==> config.mk <==
export PLATFORM = asap7
export DESIGN_NAME = pc_sequencer_flat
export DESIGN_NICKNAME = d
export VERILOG_FILES = /design/src/rtl/pc_seq_pkg.sv /design/src/rtl/pc_sequencer_if.sv /design/src/rtl/seq_watchdog.sv /design/src/rtl/pc_sequencer.sv /design/src/flat_wrapper.sv
export SDC_FILE = /design/constraint.sdc
export NUM_CORES = 1
export LEC_CHECK = 0
export BUFFER_PORTS_ARGS = -buffer_cell BUFx2_ASAP7_75t_R
export CORE_UTILIZATION = 35
export CORNER = WC
export CTS_CLUSTER_SIZE = 25
export DETAILED_ROUTE_END_ITERATION = 12
export GPL_TIMING_DRIVEN = 0
export PLACE_DENSITY = 0.55
export SLEW_MARGIN = 20
export SYNTH_ARGS = -nofsm -noshare
export SYNTH_HDL_FRONTEND = slang
export SYNTH_SLANG_ARGS = --single-unit
==> constraint.sdc <==
# times in ps, capacitances in fF
create_clock -name Clk -period 1440 [get_ports Clk]
set_clock_uncertainty 10 [all_clocks]
set_input_delay 144 -clock Clk [delete_from_list [all_inputs] [get_ports Clk]]
set_output_delay 144 -clock Clk [all_outputs]
set_load 10 [all_outputs]
==> src/rtl/pc_seq_pkg.sv <==
// Shared types and opcode constants for the PC sequencer.
package pc_seq_pkg;

    typedef enum logic [2:0] {
        StIdle,
        StFetch,
        StExec,
        StMem,
        StHalted
    } seq_state_t;

    localparam logic [2:0] OP_LD   = 3'b100;
    localparam logic [2:0] OP_ST   = 3'b101;
    localparam logic [2:0] OP_BRZ  = 3'b110;
    localparam logic [2:0] OP_HALT = 3'b111;

    // Opcodes 000..011 are ALU operations.
    function automatic logic is_alu(input logic [2:0] op);
        return (op[2] == 1'b0);
    endfunction

endpackage

==> src/rtl/pc_sequencer_if.sv <==
// Control bundle between the sequencer (master) and PC / ROM / data-memory side (slave).
interface pc_sequencer_if;
    logic        Start;
    logic [8:0]  Instr;
    logic [7:0]  PgmCtr;
    logic        ZeroFlag;
    logic        MemAck;
    logic        Inc;
    logic        BranchEn;
    logic [3:0]  Target;
    logic        MemReq;
    logic        MemWe;
    logic        RegWe;
    logic        Busy;
    logic        Done;
    logic        Fault;
    logic [15:0] RetireCnt;

    modport master (
        input  Start, Instr, PgmCtr, ZeroFlag, MemAck,
        output Inc, BranchEn, Target, MemReq, MemWe, RegWe, Busy, Done, Fault, RetireCnt
    );

    modport slave (
        output Start, Instr, PgmCtr, ZeroFlag, MemAck,
        input  Inc, BranchEn, Target, MemReq, MemWe, RegWe, Busy, Done, Fault, RetireCnt
    );
endinterface

==> src/rtl/seq_watchdog.sv <==
// Counts consecutive MEM-wait cycles; expired flags the cycle whose increment reaches MEM_TIMEOUT.
module seq_watchdog #(
    parameter int unsigned MEM_TIMEOUT = 15
) (
    input  logic Clk,
    input  logic Reset,
    input  logic clear,
    input  logic en,
    output logic expired
);
    localparam int unsigned CntW = $clog2(MEM_TIMEOUT + 1);
    localparam logic [CntW-1:0] MaxCnt  = CntW'(MEM_TIMEOUT);
    localparam logic [CntW-1:0] LastCnt = CntW'(MEM_TIMEOUT - 1);

    logic [CntW-1:0] r_cnt;

    always_ff @(posedge Clk) begin
        if (Reset || clear) begin
            r_cnt <= '0;
        end else if (en && (r_cnt != MaxCnt)) begin
            r_cnt <= r_cnt + 1'b1;
        end
    end

    // Combinational so the fault lands on the same edge the counter reaches the limit.
    assign expired = en && (r_cnt == LastCnt);

endmodule

==> src/rtl/pc_sequencer.sv <==
// Instruction-sequencing FSM: decodes opcodes, drives PC/regfile/memory strobes, counts retirements.
module pc_sequencer
    import pc_seq_pkg::*;
#(
    parameter logic [7:0]  LAST_PC     = 8'hFF,
    parameter int unsigned MEM_TIMEOUT = 15
) (
    input  logic           Clk,
    input  logic           Reset,
    pc_sequencer_if.master bus
);
    seq_state_t  r_state, w_state_nxt;
    logic        r_fault;
    logic        r_mem_st;
    logic [15:0] r_retire;

    logic [2:0]  w_op;
    logic        w_inc, w_br, w_memreq, w_memwe, w_regwe;
    logic [3:0]  w_target;
    logic        w_retire, w_wd_clear, w_wd_en, w_wd_expired, w_fault_set;

    assign w_op = bus.Instr[8:6];

    seq_watchdog #(
        .MEM_TIMEOUT(MEM_TIMEOUT)
    ) u_watchdog (
        .Clk    (Clk),
        .Reset  (Reset),
        .clear  (w_wd_clear),
        .en     (w_wd_en),
        .expired(w_wd_expired)
    );

    always_ff @(posedge Clk) begin
        if (Reset) begin
            r_state  <= StIdle;
            r_fault  <= 1'b0;
            r_mem_st <= 1'b0;
            r_retire <= '0;
        end else begin
            r_state <= w_state_nxt;
            if (w_fault_set) r_fault <= 1'b1;
            if (r_state == StExec) r_mem_st <= (w_op == OP_ST);
            if (w_retire && (r_retire != 16'hFFFF)) r_retire <= r_retire + 16'd1;
        end
    end

    always_comb begin
        w_state_nxt = r_state;
        w_inc       = 1'b0;
        w_br        = 1'b0;
        w_target    = 4'h0;
        w_memreq    = 1'b0;
        w_memwe     = 1'b0;
        w_regwe     = 1'b0;
        w_retire    = 1'b0;
        w_wd_clear  = 1'b0;
        w_wd_en     = 1'b0;
        w_fault_set = 1'b0;

        unique case (r_state)
            StIdle: begin
                if (bus.Start) w_state_nxt = StFetch;
            end
            StFetch: w_state_nxt = StExec;
            StExec: begin
                w_target = bus.Instr[3:0];
                if (is_alu(w_op)) begin
                    w_regwe     = 1'b1;
                    w_inc       = 1'b1;
                    w_retire    = 1'b1;
                    w_state_nxt = StFetch;
                end else begin
                    unique case (w_op)
                        OP_BRZ: begin
                            w_br        = bus.ZeroFlag;
                            w_inc       = !bus.ZeroFlag;
                            w_retire    = 1'b1;
                            w_state_nxt = StFetch;
                        end
                        OP_LD, OP_ST: begin
                            w_memreq    = 1'b1;
                            w_memwe     = (w_op == OP_ST);
                            w_wd_clear  = 1'b1;
                            w_state_nxt = StMem;
                        end
                        default: begin
                            w_retire    = 1'b1;
                            w_state_nxt = StHalted;
                        end
                    endcase
                end
            end
            StMem: begin
                w_memreq = 1'b1;
                w_memwe  = r_mem_st;
                if (bus.MemAck) begin
                    w_inc       = 1'b1;
                    w_regwe     = !r_mem_st;
                    w_retire    = 1'b1;
                    w_state_nxt = StFetch;
                end else begin
                    w_wd_en = 1'b1;
                    if (w_wd_expired) begin
                        w_fault_set = 1'b1;
                        w_state_nxt = StHalted;
                    end
                end
            end
            StHalted: w_state_nxt = StHalted;
            default:  w_state_nxt = StIdle;
        endcase

        // Retiring the last instruction ends the program unless it branched away.
        if (w_retire && (bus.PgmCtr == LAST_PC) && !w_br) w_state_nxt = StHalted;
    end

    assign bus.Inc       = w_inc;
    assign bus.BranchEn  = w_br;
    assign bus.Target    = w_target;
    assign bus.MemReq    = w_memreq;
    assign bus.MemWe     = w_memwe;
    assign bus.RegWe     = w_regwe;
    assign bus.Busy      = (r_state == StFetch) || (r_state == StExec) || (r_state == StMem);
    assign bus.Done      = (r_state == StHalted);
    assign bus.Fault     = r_fault;
    assign bus.RetireCnt = r_retire;

endmodule

==> src/flat_wrapper.sv <==
// flat-port wrapper written by rule: the top's interface ports become plain ports
module pc_sequencer_flat import pc_seq_pkg::*;
#(
    parameter logic [7:0]  LAST_PC     = 8'hFF,
    parameter int unsigned MEM_TIMEOUT = 15
)
  (Clk, Reset, bus_Start, bus_Instr, bus_PgmCtr, bus_ZeroFlag, bus_MemAck, bus_Inc, bus_BranchEn, bus_Target, bus_MemReq, bus_MemWe, bus_RegWe, bus_Busy, bus_Done, bus_Fault, bus_RetireCnt);
  pc_sequencer_if bus_i ();
  input  logic Clk;
  input  logic Reset;
  input wire logic [$bits(bus_i.Start)-1:0] bus_Start;
  input wire logic [$bits(bus_i.Instr)-1:0] bus_Instr;
  input wire logic [$bits(bus_i.PgmCtr)-1:0] bus_PgmCtr;
  input wire logic [$bits(bus_i.ZeroFlag)-1:0] bus_ZeroFlag;
  input wire logic [$bits(bus_i.MemAck)-1:0] bus_MemAck;
  output wire logic [$bits(bus_i.Inc)-1:0] bus_Inc;
  output wire logic [$bits(bus_i.BranchEn)-1:0] bus_BranchEn;
  output wire logic [$bits(bus_i.Target)-1:0] bus_Target;
  output wire logic [$bits(bus_i.MemReq)-1:0] bus_MemReq;
  output wire logic [$bits(bus_i.MemWe)-1:0] bus_MemWe;
  output wire logic [$bits(bus_i.RegWe)-1:0] bus_RegWe;
  output wire logic [$bits(bus_i.Busy)-1:0] bus_Busy;
  output wire logic [$bits(bus_i.Done)-1:0] bus_Done;
  output wire logic [$bits(bus_i.Fault)-1:0] bus_Fault;
  output wire logic [$bits(bus_i.RetireCnt)-1:0] bus_RetireCnt;
  assign bus_i.Start = bus_Start;
  assign bus_i.Instr = bus_Instr;
  assign bus_i.PgmCtr = bus_PgmCtr;
  assign bus_i.ZeroFlag = bus_ZeroFlag;
  assign bus_i.MemAck = bus_MemAck;
  assign bus_Inc = bus_i.Inc;
  assign bus_BranchEn = bus_i.BranchEn;
  assign bus_Target = bus_i.Target;
  assign bus_MemReq = bus_i.MemReq;
  assign bus_MemWe = bus_i.MemWe;
  assign bus_RegWe = bus_i.RegWe;
  assign bus_Busy = bus_i.Busy;
  assign bus_Done = bus_i.Done;
  assign bus_Fault = bus_i.Fault;
  assign bus_RetireCnt = bus_i.RetireCnt;
  pc_sequencer #(.LAST_PC(LAST_PC), .MEM_TIMEOUT(MEM_TIMEOUT)) u_core (.Clk(Clk), .Reset(Reset), .bus(bus_i));
endmodule
==> results.md, run 1 <==
Placement:
- The number of buffers inserted by port buffering is 47.
- The final estimated routing congestion in global placement is 0.5320.
- The HPWL after detailed placement is 376.8 µm.

Job:
- The number of violations of the max-capacitance limit is 0.

STA:
- Setup repair after global routing left no endpoint under its margin.
- The max-slew violation count came to 0.
- The achievable frequency is 1426 MHz.
- Setup violations remaining at the end of the flow were counted as 0.
- The shortest period the worst path allows is 701.2 ps.
- The transition time of the tightest slew-check pin is 105.5 ps.
- Headroom to the max-slew limit came out at 0.6703.
- The final worst-path cycle share is 0.4870.
- The smallest hold slack is 72.34 ps.
- In the final timing run, aggregate negative setup slack is 0 ps.
- The number of failing hold endpoints at the final stage is 0.

Synthesis:
- After synthesis the netlist holds a flip-flop and latch count of 25.
- By area the synthesized netlist is led by DFFHQNx1, OR3x1, AND3x1.
- The most frequent cell after synthesis is INVx1.
- In the synthesized netlist, the number of instances is 195.
- The leading register cell type out of synthesis is DFFHQNx1.
- The share of async-settable or async-resettable flops after synthesis is 0.
- The count of distinct cell types in the synthesized netlist is 26.
- The synthesized area per cell is 0.1178 µm².
- The dominant cell type by area after synthesis is DFFHQNx1.
- Of the post-synthesis cell area, the dominant cell type holds 0.3173.
- The sequential fraction of the synthesis area is 0.3173.
- The Yosys warning count is 1.
- By count the netlist is led by INVx1, DFFHQNx1, OR3x1.
- The number of nets produced by synthesis is 217.
- The mapped netlist covers 22.98 µm².

Worst setup path:
- The maximum cell stage delay along the critical path is 119 ps.
- The cell depth of the worst flop-to-flop path is 7.
- The cell type of the slowest stage on the worst timing path is DFFHQNx1.
- The critical path crosses 7 cells after its start point.
- In this run the worst path has a maximum fanout of 10.
- The data arrival time of the critical path is 547 ps.
- The worst reg2reg path endpoint is u_core.bus.RetireCnt[4]$_SDFFE_PP0P_.
- Tracing the worst setup path back leads to its startpoint at u_core.r_state[1]$_SDFFE_PP0P_.
- For flop-to-flop paths, the worst setup slack is 945 ps.
- The dominant delay contributor by cell family on the critical path is buffers and inverters.
- STA classifies the critical path startpoint as a flip-flop.
- Walking the worst path, the cells encountered are INVx1 -> AND3x1 -> BUFx2 -> AND3x1 -> NAND2x1 -> OAI21x1 -> BUFx2.
- The data required time at the worst endpoint is 1286 ps.
- The worst setup path is captured at an output port.
- The critical path in this run is classified as flip-flop to output port.
- The count of buffering cells on the critical path with inverters included is 3.
- The capture point of the critical path is bus_MemWe.
- The worst register-to-register path begins at u_core.bus.RetireCnt[7]$_SDFFE_PP0P_.

Clocking:
- The total of cells resized after clock tree synthesis is 0.
- Clock-pin slew was measured on the worst setup and hold paths at 76 ps.
- The clock insertion delay at the later pin of the skew report is 79 ps.
- No sink is reached through more buffers than the 2 on the longest clock path.
- TritonCTS built the clock tree.
- The total number of H-tree levels is 1.
- Buffers inserted to repair hold after CTS numbered 0.
- Once the clock tree was built, the setup fixing pass inserted 0 buffers.
- The TritonCTS sink count is 25.
- The tree is rooted in a BUFx2.
- In this run, CTS created clock tree buffers numbering 3.

Pwr:
- IR analysis of the VDD net gives a maximum drop of 373.0 µV.
- The total power density per cell area is 1444 nW/µm².
- The leakage power is 377.0 nW.

GRT:
- The via count of the first global-routing pass is 1812.
- For this run, the total global-route usage over all layers was measured as 0.05832.
- For this run, global-route usage on M2 was measured as 0.1295.
- The first global-routing pass estimated 773 µm of wire.
- The global-route M3 utilization is 0.1077.
- For this run, global-route usage on M4 was measured as 0.02798.
- Entering global routing, the biggest net connects 16 pins.
- M2 is the most crowded layer.
- Global routing finished with a remaining overflow of 0.

Floorplan:
- In this run the horizontal extent of the chip is 10.10 µm.
- The floorplan has 29 rows.
- The initial standard-cell utilization of the core is 0.3647.
- The full die area is 102.1 µm².
- The total core area is 63.00 µm².
- The number of top-level design ports is 50.
- The die outline height is 10.10 µm.

Routing:
- The number of nets still failing antenna checks after routing is 0.
- After the first detailed-routing iteration, the DRC count stood at 26.
- Before antenna repair, the detailed router went through 3 iterations.
- Detailed routing inserted a total of 1897 vias.
- The remaining routing DRC violations is 0.
- After detailed routing, the average wire length per cell comes to 1.582 µm.
- The via count normalized by instance count is 6.240.
- The routed wire length is 481 µm.

Hold path:
- The number of cells on the worst hold path is 1.
- The worst hold-check path type is flip-flop to flip-flop.

Final layout:
- The filler cells instantiated in the layout total 342.
- Compared with the post-synthesis result, the final layout area differs by 25.13%.
- The post-route core utilization is 0.4564.
- The share of final-layout standard cells stronger than drive strength 1 is 0.3699.
- In the final design database the tool counted 269 nets.
- The number of antenna diodes in the final layout is 0.

Outcome:
- The flow ran to the end, and the final reports show no timing, DRC or antenna violations.
-- per-stage QoR --
step	worst slack (ps)	power, W	area (µm²)	instances
2_1_floorplan	896.3	0.00002725	22.98	195
3_3_place_gp	834.7	0.00002973	28.10	300
3_5_place_dp	839.1	0.00002967	28.10	300
4_1_cts	733.8	0.00004173	28.75	304
5_1_grt	710.4	0.00004263	28.75	304
6_report	738.8	0.00004151	28.75	304
-- worst reg2reg max path, stage by stage, from the launching register on --
cell,delay [ps]
DFFHQNx1,118
OR4x1,82
OR4x1,89
OA211x2,62
BUFx6f,33
AO21x1,30
OA211x2,54
BUFx6f,27
-- placed cells by master (no fill, tap or decap), drive strengths merged --
cell type / instances
BUF: 62
INV: 31
DFFHQN: 25
OR3: 19
AND3: 18
OR4: 11
NOR2: 10
AOI21: 9
OA211: 8
AO21: 8
NAND2: 7
AND2: 6
OR2: 6
AND5: 4
OA21: 4
OAI21: 4
AO31: 4
NOR3: 2
AND4: 2
AO32: 1
AO221: 1
NAND3: 1
OA31: 1
OR5: 1
AOI211: 1
-- worst min-delay path by stage --
stage | start | to
floorplan | u_core.bus.RetireCnt[15]$_SDFFE_PP0P_ | u_core.bus.RetireCnt[15]$_SDFFE_PP0P_
global placement | u_core.bus.RetireCnt[15]$_SDFFE_PP0P_ | u_core.bus.RetireCnt[15]$_SDFFE_PP0P_
detailed placement | u_core.bus.RetireCnt[15]$_SDFFE_PP0P_ | u_core.bus.RetireCnt[15]$_SDFFE_PP0P_
CTS | u_core.bus.RetireCnt[15]$_SDFFE_PP0P_ | u_core.bus.RetireCnt[15]$_SDFFE_PP0P_
global route | u_core.bus.RetireCnt[15]$_SDFFE_PP0P_ | u_core.bus.RetireCnt[15]$_SDFFE_PP0P_
finish | u_core.bus.RetireCnt[15]$_SDFFE_PP0P_ | u_core.bus.RetireCnt[15]$_SDFFE_PP0P_
-- final cells by class --
class / count / area (µm²) / area share
buffer: 11 / 1.021 / 0.03550
clock buffer: 4 / 0.6561 / 0.02282
inverter: 31 / 1.356 / 0.04716
multi-input combinational: 128 / 13.31 / 0.4630
sequential: 25 / 7.290 / 0.2535
tap: 58 / 1.691 / 0.05882
timing repair buffer: 47 / 3.426 / 0.1192
-- cell families (layout without fill, tap and decap cells) --
family / Yosys count / count (layout) / synth area share
AND/OR/NAND/NOR: 87 / 87 / 0.3553
buffers and inverters: 42 / 93 / 0.1034
AO/OA/AOI/OAI: 41 / 41 / 0.2240
flip-flops: 25 / 25 / 0.3173
-- registers in the layout, indices dropped and copies added, names as in the netlist --
register / count
u_core.u_watchdog.r_cnt: 4
u_core.bus.Fault: 1
u_core.r_mem_st: 1
u_core.bus.RetireCnt: 16
u_core.r_state: 3
-- power by group --
group,internal [W],leakage [nW],total [W],switching [W]
combinational,0.00000438,301,0.0000116,0.00000690
sequential,0.0000169,63.4,0.0000174,0.000000510
clock,0.00000715,12.7,0.0000125,0.00000534
-- metal layers --
metal / wire length (µm) / vias to the layer above
M3: 218 / 93
M1: - / 784
M6: 0 / 0
M7: 0 / -
M2: 197 / 992
M4: 45 / 28
M5: 20 / 0
Power figures use the tool's default switching activity.
==> run 2: changes to the inputs <==
--- a/config.mk
+++ b/config.mk
@@ -11,7 +11,7 @@
 export CTS_CLUSTER_SIZE = 25
 export DETAILED_ROUTE_END_ITERATION = 12
 export GPL_TIMING_DRIVEN = 0
-export PLACE_DENSITY = 0.55
+export PLACE_DENSITY = 0.57
 export SLEW_MARGIN = 20
 export SYNTH_ARGS = -nofsm -noshare
 export SYNTH_HDL_FRONTEND = slang
==> constraint.sdc (replaced) <==
# times in ps, capacitances in fF
create_clock -name Clk -period 605 [get_ports Clk]
set_clock_uncertainty 10 [all_clocks]
set_input_delay 60.5 -clock Clk [delete_from_list [all_inputs] [get_ports Clk]]
set_output_delay 60.5 -clock Clk [all_outputs]
set_load 10 [all_outputs]
==> run 2 against run 1 <==
Setup slack worse by 700 ps; final area down 0.96%; first-iteration DRC count is 35% higher; total power grew 110%; non-clock buffer count is 1 higher; count of clock-buffer cells in the layout unchanged; sequential power rose by 140%; hold slack worse by 57 ps; critical path type unchanged; highest routed layer unchanged.
==> results.md, run 2 (synthesis gave the netlist of run 1 again) <==
Outcome:
- The flow ran to the end, and the final reports show no timing, DRC or antenna violations.

Pwr:
- The combinational cell fraction of total power is 0.321.
- Power spread over the standard cell area amounts to 3009 nW/µm².
- The switching power of the nets is 0.00002934 W.
- VDD sags by at most 752.2 µV.
- The cell-internal power is 0.00005597 W.
- The sequential fraction of design power is 0.480.
- Of the total power, the share spent switching nets is 0.3425.
- For this design the static power due to leakage is 370.1 nW.
- Of the total power, the clock network draws 0.199.
- The total power draw is 0.00008568 W.

STA:
- The aggregate negative setup slack is 0 ps.
- The max-slew violation count was 0.
- In the finished design, the share of the clock period the worst path needs comes to 0.9363.
- Setup repair after global routing left no endpoint under its margin.
- The number of setup violations in the final report is 0.
- Timing would allow up to 1765 MHz.
- The routed design could run at a clock period as short as 566.5 ps.
- The number of failing hold endpoints at the final stage is 0.
- The transition time of the tightest slew-check pin is 106.7 ps.
- The worst pin sits at a relative slew slack of 0.6664.

Floorplan:
- The chip width is 10.10 µm.
- In this run the count of I/O pins placed on the die edge is 50.
- The die is 10.10 µm tall.
- The region available for standard cell placement spans 63.00 µm².
- For this configuration, the core starts out at a cell density of 0.3647.
- The die covers 102.1 µm².
- After floorplanning, the core was divided into 29 placement rows.

Routing:
- Using the TritonRoute via totals, the vias-per-cell ratio works out to 6.144.
- The remaining routing DRC violations is 0.
- The detailed-routing iteration count for the pre-antenna-repair pass is 2.
- Dividing the detail-routed wire length by the instance count gives 1.567 µm.
- The routed wire length is 478 µm.
- The number of nets still failing antenna checks after routing is 0.
- Across all layers, the routed design uses 1874 vias.
- The first-iteration detailed-routing DRC count is 35.

Final layout:
- After the flow finishes, the layout carries non-filler instances totaling 305.
- The layout overhead on the synthesized area is 23.92%.
- The most common library cell in the layout ignoring fill and taps is BUFx2.
- The flip-flop count of the largest register after layout is 16.
- The repair_antennas step left the layout with diodes totalling 0.
- The number of nets at the end of the flow is 270.
- The filler cell count is 383.
- In the layout the commonest cells are BUFx2, INVx1, DFFHQNx1.
- In the final layout, the share of cells above drive strength 1 is 0.3765.
- The cell area after layout is 28.47 µm².

Worst setup path:
- The data arrival time of the critical path is 496 ps.
- The worst setup path is launched from a flip-flop.
- The critical path start-end classification is flip-flop to output port.
- The critical path endpoint category is an output port.
- Of all nets on the critical path, the largest fanout is 10.
- The data required time at the worst endpoint is 535 ps.

Placement:
- The area of placed instances is 28.10 µm².
- The final estimated routing congestion in global placement is 0.5374.
- The HPWL after detailed placement is 378.6 µm.
- The placed cell count is 300.
- During placement, the flow inserted port buffers numbering 47.

GRT:
- The total grt overflow is 0.
- In the global route stage, overall resource usage came out at 0.05829.
- The largest net degree at the start of global routing is 14.
- The via count of the first global-routing pass is 1724.
- The first global-routing pass estimated 768 µm of wire.

Clocking:
- The buffer depth of the longest clock path is 2.
- TritonCTS built the clock tree.
- TritonCTS created 3 clock buffers.
- The count of hold buffers inserted by post-cts repair is 0.
- The clock reaches the later pin of the worst-skew pair after 76 ps.
- After clock tree synthesis, the clock-pin slew on the worst setup and hold paths is 65 ps.
- The cell sitting at the root of the clock tree is a BUFx2.
- The total number of H-tree levels is 1.
- CTS saw 25 sinks.

Hold path:
- The worst hold-check path type is primary input to flip-flop.

Job:
- The number of violations of the max-capacitance limit is 0.
-- run 2: final cells by class --
type,instances,area [µm²],area share
Inverter,31,1.371,0.04813
Tap cell,58,1.691,0.05940
Multi-Input combinational cell,128,13.31,0.4675
Buffer,11,1.021,0.03584
Sequential cell,25,7.290,0.2560
Timing Repair Buffer,48,3.499,0.1229
Clock buffer,4,0.2916,0.01024
-- run 2: critical path, stage by stage, from the launching register on --
cell	delay, ps
DFFHQNx1	86
BUFx2	50
AND3x1	49
BUFx2	49
AND3x1	71
NAND2x1	35
OAI21x1	17
BUFx2	62
-- run 2: final timing paths --
| path | start | cells after the start | slack (ps) | to |
|---|---|---|---|---|
| max | u_core.r_state[0]$_SDFFE_PP0P_ | 7 | 39 | bus_MemWe |
| min | bus_Instr[6] | 3 | 15 | u_core.r_mem_st$_SDFFE_PP0P_ |
| max reg2reg | u_core.bus.RetireCnt[7]$_SDFFE_PP0P_ | 7 | 108 | u_core.bus.RetireCnt[4]$_SDFFE_PP0P_ |
| min reg2reg | u_core.bus.RetireCnt[15]$_SDFFE_PP0P_ | 1 | 73 | u_core.bus.RetireCnt[15]$_SDFFE_PP0P_ |
-- run 2: timing repair --
action	CTS	global route
endpoints found under the setup margin	1	1
resized for setup	0	1
gates cloned	0	0
setup buffers	1	0
-- run 2: metal layers --
layer	wire [µm]	GRT usage
M2	203	0.1325
M6	0	0
M4	62	0.03933
M5	11	0.01437
M7	0	0
M3	200	0.1011
-- run 2: through the flow --
| stage | util | hold WS, ps | setup WS (ps) |
|---|---|---|---|
| 4_1_cts | 0.4517 | 14.56 | 19.13 |
| 3_5_place_dp | 0.4460 | 76.44 | 89.77 |
| 6_report | 0.4520 | 15.14 | 38.53 |
| 3_3_place_gp | 0.4460 | 76.70 | 86.38 |
| 5_1_grt | 0.4520 | 11.92 | 12.63 |
| 2_1_floorplan | - | 70.74 | 129.2 |
-- run 2: power groups by stage --
stage / clock, W / combinational, W / sequential [W]
finish: 0.0000170 / 0.0000275 / 0.0000411
global route: 0.0000182 / 0.0000287 / 0.0000413
CTS: 0.0000173 / 0.0000277 / 0.0000411
detailed placement: 0 / 0.0000272 / 0.0000429
global placement: 0 / 0.0000273 / 0.0000430
floorplan: 0 / 0.0000217 / 0.0000428
==> run 3: changes to the inputs <==
--- a/config.mk
+++ b/config.mk
@@ -15,4 +15,6 @@
 export SLEW_MARGIN = 20
 export SYNTH_ARGS = -nofsm -noshare
 export SYNTH_HDL_FRONTEND = slang
+export SYNTH_HIERARCHICAL = 1
+export SYNTH_MINIMUM_KEEP_SIZE = 0
 export SYNTH_SLANG_ARGS = --single-unit
==> run 3 against run 2 <==
Combinational power is 6% lower; global-route usage is 0.27 points lower; routed wire length is 4.6% lower; non-clock buffer count is 5 higher; synthesized area is 1.7% higher; sequential share of layout area is 0.27 points lower; total power is 1.9% lower; highest routed layer unchanged; count of clock-buffer cells in the layout stayed put; via count is 1.3% lower.
==> results.md, run 3 <==
Floorplan:
- The floorplan has 29 rows.
- The total core area is 63.42 µm².
- The initial standard-cell utilization of the core is 0.3685.
- In this run the horizontal extent of the chip is 10.17 µm.
- In this run the count of I/O pins placed on the die edge is 50.
- The die covers 103.4 µm².
- The floorplan step set the die height to 10.17 µm.

Worst setup path:
- STA puts the critical path data arrival time at 480 ps.
- The setup path with the least slack is of type flip-flop to output port.
- The worst setup path is captured at an output port.
- At the worst endpoint, the required time is 535 ps.
- The highest fanout seen on the critical path is 10.
- The largest single stage delay on the critical path is 122 ps.
- The slowest stage of the critical path is the DFFHQNx1 cell.
- Walking the worst path, the cells encountered are NAND2x1 -> NOR2x1 -> BUFx2 -> AND4x1 -> AO222x2 -> BUFx2.
- The dominant delay contributor by cell family on the critical path is flip-flops.
- The count of buffering cells on the critical path with inverters included is 2.
- The most numerous cell type found on the critical path is BUFx2.
- The kind of launch point of the worst setup path is a flip-flop.

Final layout:
- The filler cell count is 366.
- The total area of multi-input combinational cells is 12.95 µm².
- The final antenna diode count is 0.
- Leaving out fill and tap cells, the most frequent cells in the layout are BUFx2, INVx1, DFFHQNx1.
- The library cell used most frequently in the layout, excluding fill and tap cells, is BUFx2.
- After the flow finishes, the layout carries non-filler instances totaling 309.
- The number of nets at the end of the flow is 274.
- The register with the most flip-flops in the layout has 16 of them.
- The area growth from synthesis to layout is 23.14%.
- In the final layout, the share of cells above drive strength 1 is 0.4303.
- The footprint of the flip-flops and latches is 7.290 µm².
- Measured on the finished design, the core utilization comes to 0.4538.

Placement:
- The number of buffers inserted by port buffering is 47.
- The final estimated routing congestion in global placement is 0.5604.
- The placed cell count is 305.
- The worst slack after detailed placement is 121.8 ps.
- The wire-length estimate of the detail-placed layout is 363 µm.

Clocking:
- Clock latency on the worst-skew pair, taken at its later pin, is 74 ps.
- No sink is reached through more buffers than the 2 on the longest clock path.
- The total number of H-tree levels is 1.
- The post-CTS repair timing setup buffer count is 0.
- The tree is rooted in a BUFx2.
- After clock tree synthesis, the clock-pin slew on the worst setup and hold paths is 64 ps.
- Buffers inserted to repair hold after CTS numbered 0.
- Post-CTS repair changed the size of 0 cells.
- Buffers inserted during clock tree synthesis total 3.
- TritonCTS built the clock tree.
- For this design, the sink count on the clock tree is 25.

Routing:
- The routed length on M4 is 38 µm.
- The detail route stage leaves a number of antenna-violating nets equal to 0.
- The detailed-routing iteration count for the pre-antenna-repair pass is 4.
- The routed wire length is 456 µm.
- The mean routed wirelength per cell is 1.476 µm.
- The via count normalized by instance count is 5.987.
- Detailed routing placed a total of 197 µm of wire on M3.
- The detailed router put a total of 198 µm of wire on M2.
- The remaining routing DRC violations is 0.
- The total number of vias is 1850.
- In this run the top signal layer used is M5.
- In this run, the number of DRC markers left after iteration 0 of detailed routing was 21.

STA:
- The number of failing hold endpoints at the final stage is 0.
- The final worst-path cycle share is 0.9099.
- Setup repair after global routing left no endpoint under its margin.
- The max-slew violation count is 0.
- The number of setup violations in the final report is 0.
- The transition time of the tightest slew-check pin is 93.04 ps.
- The achievable frequency is 1817 MHz.
- Setup total negative slack on the finished layout was measured at 0 ps.
- Once routing completed, OpenROAD measured the worst setup slack at 54.52 ps.
- The routed design could run at a clock period as short as 550.5 ps.
- The tightest slew margin relative to the limit is 0.7092.

Synthesis:
- Yosys printed 34 warnings.
- The dominant cell type by area after synthesis is DFFHQNx1.
- The synthesized area per cell is 0.1169 µm².
- The mapped netlist covers 23.37 µm².
- The number of nets produced by synthesis is 222.
- In the synthesized netlist, the cells that appear most often are INVx1, DFFHQNx1, AO21x1.
- The leading register cell type out of synthesis is DFFHQNx1.
- The count of distinct cell types in the synthesized netlist is 33.
- In the synthesized netlist, the number of instances is 200.
- The sequential fraction of the synthesis area is 0.3119.
- Synthesis inferred 25 register bits.
- The fraction of synthesized cell area taken by the top area cell type is 0.3119.
- The most frequent cell after synthesis is INVx1.
- The share of async-settable or async-resettable flops after synthesis is 0.
- Sorting the synthesized cells by area gives the leading types as DFFHQNx1, INVx1, AO21x1.

Hold path:
- In this run the worst hold path is classified as primary input to flip-flop.

GRT:
- The first global-routing pass estimated 747 µm of wire.
- Entering global routing, the biggest net connects 14 pins.
- For this run, the total global-route usage over all layers was measured as 0.05557.
- The total grt overflow is 0.
- The via count of the first global-routing pass came to 1774.

Pwr:
- Summed over all cells, the static leakage comes to 400.4 nW.
- The total power draw is 0.00008407 W.
- The total power density per cell area is 2921 nW/µm².
- The maximum vdd drop is 890.7 µV.

Outcome:
- The flow ran to the end, and the final reports show no timing, DRC or antenna violations.

Job:
- Max-cap violations in this run came to 0.
## run 3: cell count changes after synthesis, moves of 4 or more
cell	previous run	this run
OR4x1	11	6
AO21x1	8	14
AND3x1	18	10
OR2x2	6	2
AO31x2	4	0
AOI21x1	9	4
OR3x1	19	8
AND5x1	4	0
AND2x2	6	11
AND4x1	2	7
## run 3: through the flow
stage,hold slack (ps),instance area [µm²]
6_report,9.591,28.78
5_1_grt,9.721,28.78
4_1_cts,6.819,28.78
3_5_place_dp,75.50,28.49
3_3_place_gp,74.34,28.49
2_1_floorplan,63.18,23.37
## run 3: final timing paths
| kind | startpoint | to | slack [ps] | cells past startpoint |
|---|---|---|---|---|
| max reg2reg | u_core/r_state[0]$_SDFFE_PP0P_ | u_core/u_watchdog/r_cnt[2]$_SDFFE_PP0P_ | 112 | 7 |
| min | Reset | u_core/bus.RetireCnt[7]$_SDFFE_PP0P_ | 10 | 3 |
| min reg2reg | u_core/bus.RetireCnt[15]$_SDFFE_PP0P_ | u_core/bus.RetireCnt[15]$_SDFFE_PP0P_ | 74 | 1 |
| max | u_core/r_state[0]$_SDFFE_PP0P_ | bus_Inc | 55 | 6 |
## run 3: logic make-up after synthesis
kind of cell	synth area share
and+or+nand+nor	0.3412
buffers and inverters	0.1341
AOI/OAI and AO/OA	0.2127
DFF	0.3119
## run 3: worst reg2reg max path: cells and delay by family (launching register included)
kind	cells	stage delay, ps
compound gates	1	57
buf+inv	3	106
simple gates	3	209
flops	1	122
## run 3: routing by layer
metal,vias to the layer above,GRT usage
M7,-,0
M6,0,0
M5,0,0.02393
M4,26,0.02297
M3,74,0.1006
M2,958,0.1255
M1,792,-
## run 3: report_power, final
| group | leakage (nW) | internal, W | switching (W) |
|---|---|---|---|
| combinational | 333 | 0.0000100 | 0.0000154 |
| sequential | 63.4 | 0.0000401 | 0.00000144 |
| clock | 3.77 | 0.00000527 | 0.0000114 |
## run 3: area by class of cell
cell class	count	share of cell area
Buffer	17	0.05623
Clock buffer	4	0.01013
Inverter	34	0.05268
Multi-Input combinational cell	124	0.4498
Sequential cell	25	0.2533
Tap cell	58	0.05876
Timing Repair Buffer	47	0.1190
